[src/rtl/aes_round_sequencer.sv]
// Round controller for an iterative AES-128 datapath: sequences key/round selects,
// strobes the state load, and re-runs an encryption when the sbox parity check trips.
module aes_round_sequencer #(
    parameter int MAX_RETRY  = 2,
    parameter int NUM_ROUNDS = 10
) (
    input  logic       clock,
    input  logic       reset,
    input  logic       start,
    input  logic       fault_detected,
    input  logic [3:0] fault_location,
    output logic       busy,
    output logic [3:0] key_index,
    output logic [1:0] round_sel,
    output logic       state_load,
    output logic       done,
    output logic       ct_valid,
    output logic       fault_flag,
    output logic [3:0] fault_round,
    output logic [3:0] fault_loc_q,
    output logic [2:0] retry_cnt
);

    typedef enum logic [2:0] {
        ST_IDLE  = 3'd0,
        ST_INIT  = 3'd1,
        ST_ROUND = 3'd2,
        ST_FINAL = 3'd3,
        ST_DONE  = 3'd4,
        ST_RETRY = 3'd5,
        ST_ABORT = 3'd6
    } state_t;

    localparam logic [3:0] LAST_MID_KI = 4'(NUM_ROUNDS - 1);
    localparam logic [3:0] FINAL_KI    = 4'(NUM_ROUNDS);
    localparam logic [2:0] RETRY_LIMIT = 3'(MAX_RETRY);

    state_t      state_r;
    state_t      next_state_s;

    logic        busy_r;
    logic [3:0]  key_index_r;
    logic [1:0]  round_sel_r;
    logic        state_load_r;
    logic        done_r;
    logic        ct_valid_r;
    logic        fault_flag_r;
    logic [3:0]  fault_round_r;
    logic [3:0]  fault_loc_r;
    logic [2:0]  retry_cnt_r;

    logic        busy_s;
    logic [3:0]  key_index_s;
    logic [1:0]  round_sel_s;
    logic        state_load_s;
    logic        done_s;

    logic        accept_s;
    logic        fault_seen_s;
    logic        can_retry_s;

    // Faults only count while a round is actually being computed.
    assign accept_s     = (state_r == ST_IDLE) && start;
    assign fault_seen_s = ((state_r == ST_ROUND) || (state_r == ST_FINAL)) && fault_detected;
    assign can_retry_s  = (retry_cnt_r < RETRY_LIMIT);

    // State register.
    always_ff @(posedge clock or negedge reset) begin
        if (!reset) begin
            state_r <= ST_IDLE;
        end else begin
            state_r <= next_state_s;
        end
    end

    // Next-state logic; a detected fault overrides normal round progression.
    always_comb begin
        next_state_s = ST_IDLE;
        case (state_r)
            ST_IDLE: begin
                if (start) begin
                    next_state_s = ST_INIT;
                end else begin
                    next_state_s = ST_IDLE;
                end
            end
            ST_INIT: begin
                next_state_s = ST_ROUND;
            end
            ST_ROUND: begin
                if (fault_detected) begin
                    next_state_s = can_retry_s ? ST_RETRY : ST_ABORT;
                end else if (key_index_r == LAST_MID_KI) begin
                    next_state_s = ST_FINAL;
                end else begin
                    next_state_s = ST_ROUND;
                end
            end
            ST_FINAL: begin
                if (fault_detected) begin
                    next_state_s = can_retry_s ? ST_RETRY : ST_ABORT;
                end else begin
                    next_state_s = ST_DONE;
                end
            end
            ST_DONE:  next_state_s = ST_IDLE;
            ST_RETRY: next_state_s = ST_INIT;
            ST_ABORT: next_state_s = ST_IDLE;
            default:  next_state_s = ST_IDLE;
        endcase
    end

    // Output decode for the upcoming state so the outputs can be registered in step with it.
    always_comb begin
        busy_s       = 1'b0;
        key_index_s  = 4'd0;
        round_sel_s  = 2'b00;
        state_load_s = 1'b0;
        done_s       = 1'b0;
        case (next_state_s)
            ST_INIT: begin
                busy_s       = 1'b1;
                state_load_s = 1'b1;
            end
            ST_ROUND: begin
                busy_s       = 1'b1;
                key_index_s  = key_index_r + 4'd1;
                round_sel_s  = 2'b01;
                state_load_s = 1'b1;
            end
            ST_FINAL: begin
                busy_s       = 1'b1;
                key_index_s  = FINAL_KI;
                round_sel_s  = 2'b10;
                state_load_s = 1'b1;
            end
            ST_RETRY: busy_s = 1'b1;
            ST_DONE:  done_s = 1'b1;
            ST_ABORT: done_s = 1'b1;
            default:  busy_s = 1'b0;
        endcase
    end

    // Registered datapath control outputs.
    always_ff @(posedge clock or negedge reset) begin
        if (!reset) begin
            busy_r       <= 1'b0;
            key_index_r  <= 4'd0;
            round_sel_r  <= 2'b00;
            state_load_r <= 1'b0;
            done_r       <= 1'b0;
        end else begin
            busy_r       <= busy_s;
            key_index_r  <= key_index_s;
            round_sel_r  <= round_sel_s;
            state_load_r <= state_load_s;
            done_r       <= done_s;
        end
    end

    // Completion status and fault capture; cleared when a new operation is accepted.
    always_ff @(posedge clock or negedge reset) begin
        if (!reset) begin
            ct_valid_r    <= 1'b0;
            fault_flag_r  <= 1'b0;
            fault_round_r <= 4'd0;
            fault_loc_r   <= 4'd0;
            retry_cnt_r   <= 3'd0;
        end else if (accept_s) begin
            ct_valid_r    <= 1'b0;
            fault_flag_r  <= 1'b0;
            fault_round_r <= 4'd0;
            fault_loc_r   <= 4'd0;
            retry_cnt_r   <= 3'd0;
        end else begin
            if (next_state_s == ST_DONE) begin
                ct_valid_r <= 1'b1;
            end
            if (next_state_s == ST_ABORT) begin
                fault_flag_r <= 1'b1;
            end
            if (fault_seen_s) begin
                fault_round_r <= key_index_r;
                fault_loc_r   <= fault_location;
                if (can_retry_s) begin
                    retry_cnt_r <= retry_cnt_r + 3'd1;
                end
            end
        end
    end

    assign busy        = busy_r;
    assign key_index   = key_index_r;
    assign round_sel   = round_sel_r;
    assign state_load  = state_load_r;
    assign done        = done_r;
    assign ct_valid    = ct_valid_r;
    assign fault_flag  = fault_flag_r;
    assign fault_round = fault_round_r;
    assign fault_loc_q = fault_loc_r;
    assign retry_cnt   = retry_cnt_r;

endmodule

[config.mk]
export PLATFORM = asap7
export DESIGN_NAME = aes_round_sequencer
export DESIGN_NICKNAME = d
export VERILOG_FILES = /design/src/rtl/aes_round_sequencer.sv
export SDC_FILE = /design/constraint.sdc
export NUM_CORES = 1
export LEC_CHECK = 0
export BUFFER_PORTS_ARGS = -buffer_cell BUFx2_ASAP7_75t_R
export CORE_ASPECT_RATIO = 1.2
export CORE_MARGIN = 1
export CORE_UTILIZATION = 40
export CORNER = TC
export DETAILED_ROUTE_END_ITERATION = 8
export PLACE_DENSITY = 0.71
export SLEW_MARGIN = 20
export SYNTH_ARGS = -nofsm -noshare
export SYNTH_HDL_FRONTEND = slang
export SYNTH_SLANG_ARGS = --single-unit
export TNS_END_PERCENT = 100
[constraint.sdc]
# times in ps, capacitances in fF
create_clock -name clock -period 230 [get_ports clock]
set_clock_uncertainty 10 [all_clocks]
set_input_delay 11.5 -clock clock [delete_from_list [all_inputs] [get_ports clock]]
set_output_delay 11.5 -clock clock [all_outputs]
set_load 2 [all_outputs]
==> qor.yml, run 1 <==
status: "completed"
syn_to_final_growth_pct: 31.2
ir_drop_v: 0.00342
synthTopCellsByArea: "DFFASRHQNx1, OA211x2, INVx1, AND2x2, NAND2x1"
die_h_um: 9.38
dr.pass1.iters: 2
grt_pass1_wl_um: 517
n_antenna_cell: 0
drt_wl_total_um: 314
core_region_area_um2: 44.5
worstMarginPinSlew_ps: 109
track_usage_pct: 5.24
place_congestion: 0.498
grt.overflow.total: 0
grt_max_degree: 26
crit_type: "reg2reg"
min_period_ps: 226
comb_power_share_pct: 55.8
yosysUniqueCellTypes: 28
first_iter_violations: 23
fp.dieArea_um2: 76.5
cp.arrival_ps: 249
initial_core_util_pct: 40.8
period_share_pct: 98.5
clock_sinks: 25
routed-wl-m4_um: 9
switchingPower_mw: 0.232
htree_num_levels: 1
finalMaxSlewViolations: 0
die_x_um: 8.15
finalHoldViolations: 0
worstSetupStartpointType: "flip-flop"
clock_latency_ps: 50
cts-buffers-inserted: 3
ctsLongestPathBuffers: 2
p_seq_share_pct: 35.3
cap_viol_max_count: 0
setup_viol: 0
cp.required_ps: 253
drc: 0
syn_inst: 125
vias: 1241
leakage_nw: 16.1
avgSynthCellArea_um2: 0.145
via_per_inst: 5.04
yosysTopAreaCell: "DFFASRHQNx1"
end_kind: "flip-flop"
rsz0062_at_grt: "false"
ios: 30
crit_fanout: 7
hold_path_class: "in2reg"
internal_power_mw: 0.375
postLayoutCellArea_um2: 23.8
wl_m3_um: 170
dp_slack_ps: -5.67
ys_seq_area_share_pct: 52.2
power_density_nw_per_um2: 25400
clkSlewWorstSetupHoldPaths_ps: 40
power.share.switching_pct: 38.2
final_nets: 201
cts_tree: "built"
layout-drive-gt1-share_pct: 45.3
dp_hpwl_um: 246
wl_per_cell_um: 1.28
syn_area_um2: 18.2
place_area_um2: 22.4
yosysWarningCount: 1
m2_length_um: 114
ant_nets: 0
grt_pass1_vias: 1199
synth-seq-cells: 25
maxSlewHeadroom_pct: 66.0
power_frac_clock_pct: 8.9
timing.hold.ws_ps: 1.80
netlist.area_leader.share_pct: 52.2
finalWorstSetupSlack_ps: 3.51
portBuffers: 29
cts_root_buffer: "BUFx2"
rows: 27
max_freq_ghz: 4.42
[flip-flops by register name, summed over array words and instances, names as in the netlist]
register and cells:
ct_valid 1, retry_cnt 3, state_load 1, done 1
state_r 3, busy 1, round_sel 2, fault_flag 1
key_index 4, fault_round 4, fault_loc_q 4
[final timing paths]
check | start | end | slack (ps) | cells after the start
min in group asynchronous | reset | fault_flag | 6 | 4
worst min-delay path | fault_location[0] | fault_loc_q[0] | 2 | 3
worst max-delay path | state_r[1] | fault_loc_q[2] | 4 | 5
worst max register to register | state_r[1] | fault_loc_q[2] | 4 | 5
max in group asynchronous | reset | key_index[0] | 172 | 4
worst min register to register | ct_valid | ct_valid | 44 | 1
[layout by cell type, fill, tap and decap left out, types with 2 or more instances in the layout]
cell         count
NOR2x1           3
DFFASRHQNx1     25
AND4x1           2
OR2x2            3
BUFx2           44
INVx1           25
AND3x1           4
OA21x2           3
OA211x2         11
TIEHIx1         25
OAI21x1          2
BUFx3            4
NAND2x1          8
AO21x1           7
AND3x2           2
AND2x2          10
BUFx6f           3
[per-stage QoR]
stage	setup TNS, ps	power (mW)	cells	utilization [%]
finish	0	0.607	246	53.6
global placement	-1.80	0.536	228	50.2
global route	0	0.629	246	53.6
detailed placement	-19.3	0.540	228	50.2
CTS	0	0.611	246	53.6
floorplan	0	0.487	149	-
[critical path, stage by stage, from the launching register on]
cell,delay [ps]
DFFASRHQNx1,69
BUFx6f,26
OR3x2,41
BUFx6f,24
NAND2x1,10
OA211x2,28
[power groups by stage]
stage | sequential (mW) | combinational (mW) | clock [mW]
detailed placement | 0.223 | 0.317 | 0
global route | 0.217 | 0.354 | 0.0590
CTS | 0.214 | 0.341 | 0.0560
finish | 0.214 | 0.339 | 0.0540
global placement | 0.222 | 0.314 | 0
floorplan | 0.212 | 0.275 | 0
[cell type report]
type                       instances  area (um^2)
sequential                        25         9.48
fill                             246         20.6
multi-input combinational         64         6.47
timing repair buffer              47         3.70
inverter                          27         1.22
tap                               54         1.57
clock buffer                       4        0.292
tie                               25         1.09
[cells in the mapped netlist]
master	count
AND4x2	1
TIEHIx1	1
BUFx4f	1
OR2x2	3
OAI21x1	2
DFFASRHQNx1	25
XNOR2x2	1
OA211x2	11
NAND2x2	1
XOR2x2	1
AND3x1	5
AOI22x1	1
OR3x1	1
OR3x2	1
AO21x1	7
NOR2x1	3
NAND2x1	8
INVx3	1
AND4x1	2
OAI22x1	1
AND2x2	10
BUFx3	3
OA21x2	3
INVx1	25
INVx2	1
AND3x2	1
AOI21x1	1
BUFx6f	4
[cells by family (layout without fill, tap and decap cells)]
kind of cell	Yosys count	after routing	share of synthesized area, %
compound gates	26	26	15.7
xor+xnor	2	2	1.77
buf+inv	35	78	12.0
flops	25	25	52.2
other cells	1	25	0.241
simple gates	36	36	18.1
[what timing repair did]
| item | in CTS | in global routing |
|---|---|---|
| endpoints found under the setup margin | 12 | 3 |
| endpoints found under the hold margin | 31 | 0 |
| hold buffers | 10 | 0 |
| resized for setup | 0 | 1 |
| pin swaps | 1 | 0 |
| setup buffers | 3 | 0 |
| gates cloned | 1 | 0 |
[layer usage]
metal | GRT usage [%] | part of all wire, % | vias to the layer above
M7 | 0 | 0 | -
M4 | 0.814 | 2.9 | 23
M1 | - | - | 500
M6 | 0 | 0 | 0
M2 | 10.5 | 36 | 678
M5 | 3.11 | 6.1 | 0
M3 | 11.2 | 54 | 40
(Power assumes the default switching activity.)
==> inputs of run 2 (changes only) <==
--- a/config.mk
+++ b/config.mk
@@ -6,12 +6,13 @@
 export NUM_CORES = 1
 export LEC_CHECK = 0
 export BUFFER_PORTS_ARGS = -buffer_cell BUFx2_ASAP7_75t_R
+export CAP_MARGIN = 10
 export CORE_ASPECT_RATIO = 1.2
-export CORE_MARGIN = 1
-export CORE_UTILIZATION = 40
+export CORE_MARGIN = 2.5
+export CORE_UTILIZATION = 45
 export CORNER = TC
 export DETAILED_ROUTE_END_ITERATION = 8
-export PLACE_DENSITY = 0.71
+export PLACE_DENSITY = 0.77
 export SLEW_MARGIN = 20
 export SYNTH_ARGS = -nofsm -noshare
 export SYNTH_HDL_FRONTEND = slang
==> run 2 against run 1 <==
  * Register-to-register slack is essentially flat
  * Final cell count shrank 2.0%
  * First-iteration DRC count is the same
  * Combinational power is essentially flat
  * Utilization grew 7.3 points
  * Clock power is essentially flat
  * Total power is essentially flat
  * Critical path depth is the same
  * Sequential power is essentially flat
  * Fmax shrank 0.51%
  * Clock-buffer cell count is the same
==> qor.yml, run 2 (synthesis gave the netlist of run 1 again) <==
end_kind: "flip-flop"
finalWorstSetupSlack_ps: 2.35  # -1.16 ps
crit_fanout: 7  # unchanged
stdcell_count: 241  # -2.0%
grt_max_degree: 26  # unchanged
dr.pass1.iters: 2  # unchanged
ant_nets: 0  # unchanged
finalSetupTns_ps: 0  # unchanged
period_share_pct: 99.0  # +0.50 points
place_congestion: 0.514  # +3.3%
dp_cells: 225  # -1.3%
worstSetupStartpointType: "flip-flop"
initial_core_util_pct: 47.0  # +6.2 points
first_iter_violations: 23  # unchanged
internal_power_mw: 0.371  # -1.1%
cp.required_ps: 254  # about the same
wl_per_cell_um: 1.53  # +20%
drt_wl_total_um: 368  # +17%
hold_path_class: "in2reg"
cp.arrival_ps: 252  # +3 ps
vias: 1298  # +4.6%
die_h_um: 12.0  # +27%
portBuffers: 29  # unchanged
seqCellArea_um2: 9.48  # unchanged
crit_type: "reg2reg"
grt_pass1_vias: 1260  # +5.1%
final_cell_mix: "BUFx2, INVx1, DFFASRHQNx1, TIEHIx1, OA211x2"
dp_hpwl_um: 296  # +20%
via_per_inst: 5.39  # +6.8%
clkSlewWorstSetupHoldPaths_ps: 40  # about the same
switchingPower_mw: 0.236  # +2.0%
grt.overflow.total: 0  # unchanged
htree_num_levels: 1  # unchanged
clock_latency_ps: 49  # about the same
n_antenna_cell: 0  # unchanged
cts-buffers-inserted: 3  # unchanged
die_x_um: 10.8  # +32%
min_period_ps: 228  # +1.16 ps
leakage_nw: 15.6  # -3.2%
ir_drop_v: 0.00903  # +160%
cts_tree: "built"
power.share.switching_pct: 38.9  # +0.73 points
fp.dieArea_um2: 129  # +69%
rows: 25  # -7.4%
finalMaxSlewViolations: 0  # unchanged
dp_slack_ps: 3.09  # +8.75 ps
ios: 30  # unchanged
cts_root_buffer: "BUFx2"
syn_to_final_growth_pct: 29.5
fill_cells: 208  # -15%
multi_input_area_um2: 6.56  # +1.4%
power_density_nw_per_um2: 25800  # +1.4%
p_seq_share_pct: 35.6  # +0.3 points
final_nets: 200  # -0.50%
cap_viol_max_count: 0  # unchanged
finalHoldViolations: 0  # unchanged
totalPowerFinal_mw: 0.607  # about the same
setup_viol: 0  # unchanged
worstMarginPinSlew_ps: 105  # -4.03 ps
timing.hold.ws_ps: 1.77  # -0.0347 ps
maxSlewHeadroom_pct: 67.2  # +1.3 points
power_frac_clock_pct: 8.9  # about the same
grt_pass1_wl_um: 594  # +15%
ctsLongestPathBuffers: 2  # unchanged
clock_sinks: 25  # unchanged
max_freq_ghz: 4.39  # -0.51%
status: "completed"
core_region_area_um2: 38.6  # -13%
drc: 0  # unchanged
track_usage_pct: 3.60  # -1.6 points
routed-wl-m4_um: 46  # +410%
wl_m3_um: 193  # +14%
layout-drive-gt1-share_pct: 44.5  # -0.81 points
rsz0062_at_grt: "true"
final_common_cell: "BUFx2"
top_layer: "M5"
m2_length_um: 110  # -3.5%
comb_power_share_pct: 55.5  # -0.3 points
[run 2: per-layer routing]
layer	GRT usage, %	vias to the layer above
M7	0	-
M6	0	0
M5	1.29	0
M4	2.05	21
M3	7.61	81
M2	6.53	697
M1	-	499
[run 2: metrics by stage]
step                utilization, %  instance area (um^2)
finish                        60.9                  23.5
global route                  60.9                  23.5
CTS                           60.5                  23.4
detailed placement            57.8                  22.3
global placement              57.8                  22.3
floorplan                        -                  19.2
[run 2: critical path: stages, from the launching register on]
cell	delay [ps]
DFFASRHQNx1	82
BUFx6f	29
AND3x2	26
NAND2x2	21
OA21x2	25
AO21x1	18
[run 2: layout make-up]
| class | instances | share of cell area, % |
|---|---|---|
| flip-flops and latches | 25 | 40.3 |
| multi-input cells | 65 | 27.9 |
| well taps | 50 | 6.20 |
| repair buffers | 45 | 14.6 |
| clock buffers | 4 | 1.24 |
| inverters | 27 | 5.20 |
| tie cells | 25 | 4.65 |
[run 2: what timing repair did]
item	CTS	global route
gates resized for setup	0	1
setup buffers	0	1
hold endpoints to repair	30	1
pin swaps	1	3
endpoints found under the setup margin	1	6
hold buffers	9	1
cloned	1	0
[run 2: final timing paths]
kind                                   start              to  slack, ps  cells after the start
max                               state_r[1]    retry_cnt[0]          2                      5
min                        fault_location[3]  fault_loc_q[3]          2                      3
max reg2reg                       state_r[1]    retry_cnt[0]          2                      5
min reg2reg                         ct_valid        ct_valid         45                      1
max in group asynchronous              reset    key_index[3]        174                      4
min in group asynchronous              reset      state_load          7                      4
[run 2: power by group through the flow]
| stage | Combinational (mW) | Clock [mW] | Sequential (mW) |
|---|---|---|---|
| after floorplan | 0.275 | 0 | 0.212 |
| after global placement | 0.325 | 0 | 0.219 |
| after detailed placement | 0.330 | 0 | 0.221 |
| after CTS | 0.337 | 0.0552 | 0.216 |
| after global routing | 0.356 | 0.0582 | 0.219 |
| final | 0.337 | 0.0543 | 0.216 |
==> inputs of run 3 (changes only) <==
--- a/config.mk
+++ b/config.mk
@@ -5,7 +5,7 @@
 export SDC_FILE = /design/constraint.sdc
 export NUM_CORES = 1
 export LEC_CHECK = 0
-export BUFFER_PORTS_ARGS = -buffer_cell BUFx2_ASAP7_75t_R
+export BUFFER_PORTS_ARGS = -buffer_cell BUFx4_ASAP7_75t_R
 export CAP_MARGIN = 10
 export CORE_ASPECT_RATIO = 1.2
 export CORE_MARGIN = 2.5
==> run 3 against run 2 <==
  * Design area up 5.4%
  * Highest routed layer unchanged
  * Largest power group unchanged
  * Worst setup slack got worse by 2.1 ps
  * Critical endpoint is now fault_loc_q[3]
  * Wire length grew 5.7%
==> qor.yml, run 3 (synthesis gave the netlist of run 1 again) <==
stdcell_count: 242  # +0.41%
critPathLaunch: "state_r[1]"
power_density_nw_per_um2: 26200  # +1.5%
die_h_um: 12.0  # unchanged
finalWorstSetupSlack_ps: 0.290  # -2.06 ps
slowest_stage: "DFFASRHQNx1"
hp-start: "fault_location[0]"
final_nets: 201  # +0.50%
vias: 1310  # +0.92%
layout-drive-gt1-share_pct: 45.3  # +0.81 points
postLayoutCellArea_um2: 24.8  # +5.4%
fp.dieArea_um2: 129  # unchanged
final_common_cell: "BUFx4"
period_share_pct: 99.9  # +0.90 points
htree_num_levels: 1  # unchanged
maxSlewHeadroom_pct: 66.3  # -0.96 points
ctsLongestPathBuffers: 2  # unchanged
reg2reg_to: "fault_loc_q[3]"
finalHoldViolations: 0  # unchanged
grt_pass1_wl_um: 607  # +2.2%
crit_type: "reg2reg"
end_kind: "flip-flop"
ir_drop_v: 0.0105  # +16%
initial_core_util_pct: 47.0  # unchanged
track_usage_pct: 3.68  # +0.084 points
worstSetupStartpointType: "flip-flop"
clock_latency_ps: 49  # about the same
multi_input_area_um2: 6.93  # +5.6%
cts_tree: "built"
drc: 0  # unchanged
cpLargestDelayFamily: "simple AND/OR/NAND/NOR gates"
place_congestion: 0.515  # +0.16%
first_iter_violations: 55  # +140%
dp_slack_ps: 3.07  # -0.0124 ps
ios: 30  # unchanged
core_region_area_um2: 38.6  # unchanged
n_antenna_cell: 0  # unchanged
ff2ff_path_depth: 4  # -1
grt_max_degree: 26  # unchanged
setup_viol: 0  # unchanged
syn_to_final_growth_pct: 36.5
grt.overflow.total: 0  # unchanged
dr.pass1.iters: 2  # unchanged
utilization_pct: 64.2  # +3.3 points
die_x_um: 10.8  # unchanged
dp_hpwl_um: 298  # +0.71%
cap_viol_max_count: 0  # unchanged
finalSetupTns_ps: 0  # unchanged
cp.arrival_ps: 266  # +14 ps
final_cell_mix: "BUFx4, INVx1, DFFASRHQNx1, TIEHIx1, BUFx2"
cts_root_buffer: "BUFx2"
path_cells: "BUFx3, OR3x2, OR2x2, OA211x2"
fill_cells: 214  # +2.9%
portBuffers: 29  # unchanged
leakage_nw: 18.0  # +15%
clock_sinks: 25  # unchanged
drt_wl_total_um: 389  # +5.7%
hold_path_class: "in2reg"
min_period_ps: 230  # +2.06 ps
status: "completed"
rsz0062_at_grt: "true"
via_per_inst: 5.41  # +0.51%
critPathMaxStageDelay_ps: 72  # -9 ps
r2r_slack_ps: 0.3  # -2 ps
hold_end: "fault_loc_q[0]"
seqCellArea_um2: 9.48  # unchanged
wl_per_cell_um: 1.61  # +5.3%
grt_pass1_vias: 1270  # +0.79%
dp_cells: 224  # -0.44%
cts-buffers-inserted: 3  # unchanged
cp.required_ps: 266  # +12 ps
place_area_um2: 23.1  # +3.4%
crit_fanout: 6  # -1
finalMaxSlewViolations: 0  # unchanged
rows: 25  # unchanged
holdPathStages: 3  # unchanged
totalPowerFinal_mw: 0.649  # +6.9%
timing.hold.ws_ps: 8.81  # +7.04 ps
max_freq_ghz: 4.35  # -0.90%
ant_nets: 0  # unchanged
clkSlewWorstSetupHoldPaths_ps: 40  # about the same
worstMarginPinSlew_ps: 108  # +3.08 ps
critPathBufInv: 1  # unchanged
r2r_start: "state_r[1]"
-- run 3: area by class of cell --
| class | instances | share of cell area, % |
|---|---|---|
| clock buffer | 4 | 1.18 |
| inverter | 27 | 5.00 |
| multi-input combinational | 66 | 27.9 |
| sequential | 25 | 38.2 |
| tap | 50 | 5.88 |
| tie | 25 | 4.41 |
| timing repair buffer | 45 | 17.4 |
-- run 3: worst max-delay path by stage --
stage,to,slack [ps],depth (start not counted)
after floorplan,fault_round[0],15,5
after global placement,retry_cnt[0],8,5
after detailed placement,retry_cnt[0],3,5
after CTS,retry_cnt[0],-0.9,5
after global routing,fault_loc_q[3],-5,4
final,fault_loc_q[3],0.3,4
-- run 3: what timing repair did --
| action | in CTS | in global routing |
|---|---|---|
| pin swaps | 3 | 4 |
| hold endpoints to repair | 30 | 2 |
| setup endpoints to repair | 3 | 4 |
| resized for setup | 1 | 5 |
| setup buffers | 1 | 2 |
| hold buffers | 7 | 2 |
| gates cloned | 1 | 1 |
-- run 3: worst register-to-register path, stage delays in order (launching register included) --
cell         delay (ps)
DFFASRHQNx1          72
BUFx3                30
OR3x2                48
OR2x2                29
OA211x2              36
-- run 3: report_power, final --
| group | switching (mW) | internal, mW |
|---|---|---|
| clock network | 0.0364 | 0.0178 |
| registers | 0.0328 | 0.183 |
| logic | 0.175 | 0.204 |
| total | 0.245 | 0.405 |
-- run 3: routing by layer --
layer	routed length, um	up-vias	share of wire (%)	global-route usage [%]
M1	-	503	-	-
M2	110	703	28	6.43
M3	210	83	54	7.97
M4	46	21	12	2.14
M5	22	0	5.7	1.33
M6	0	0	0	0
M7	0	-	0	0
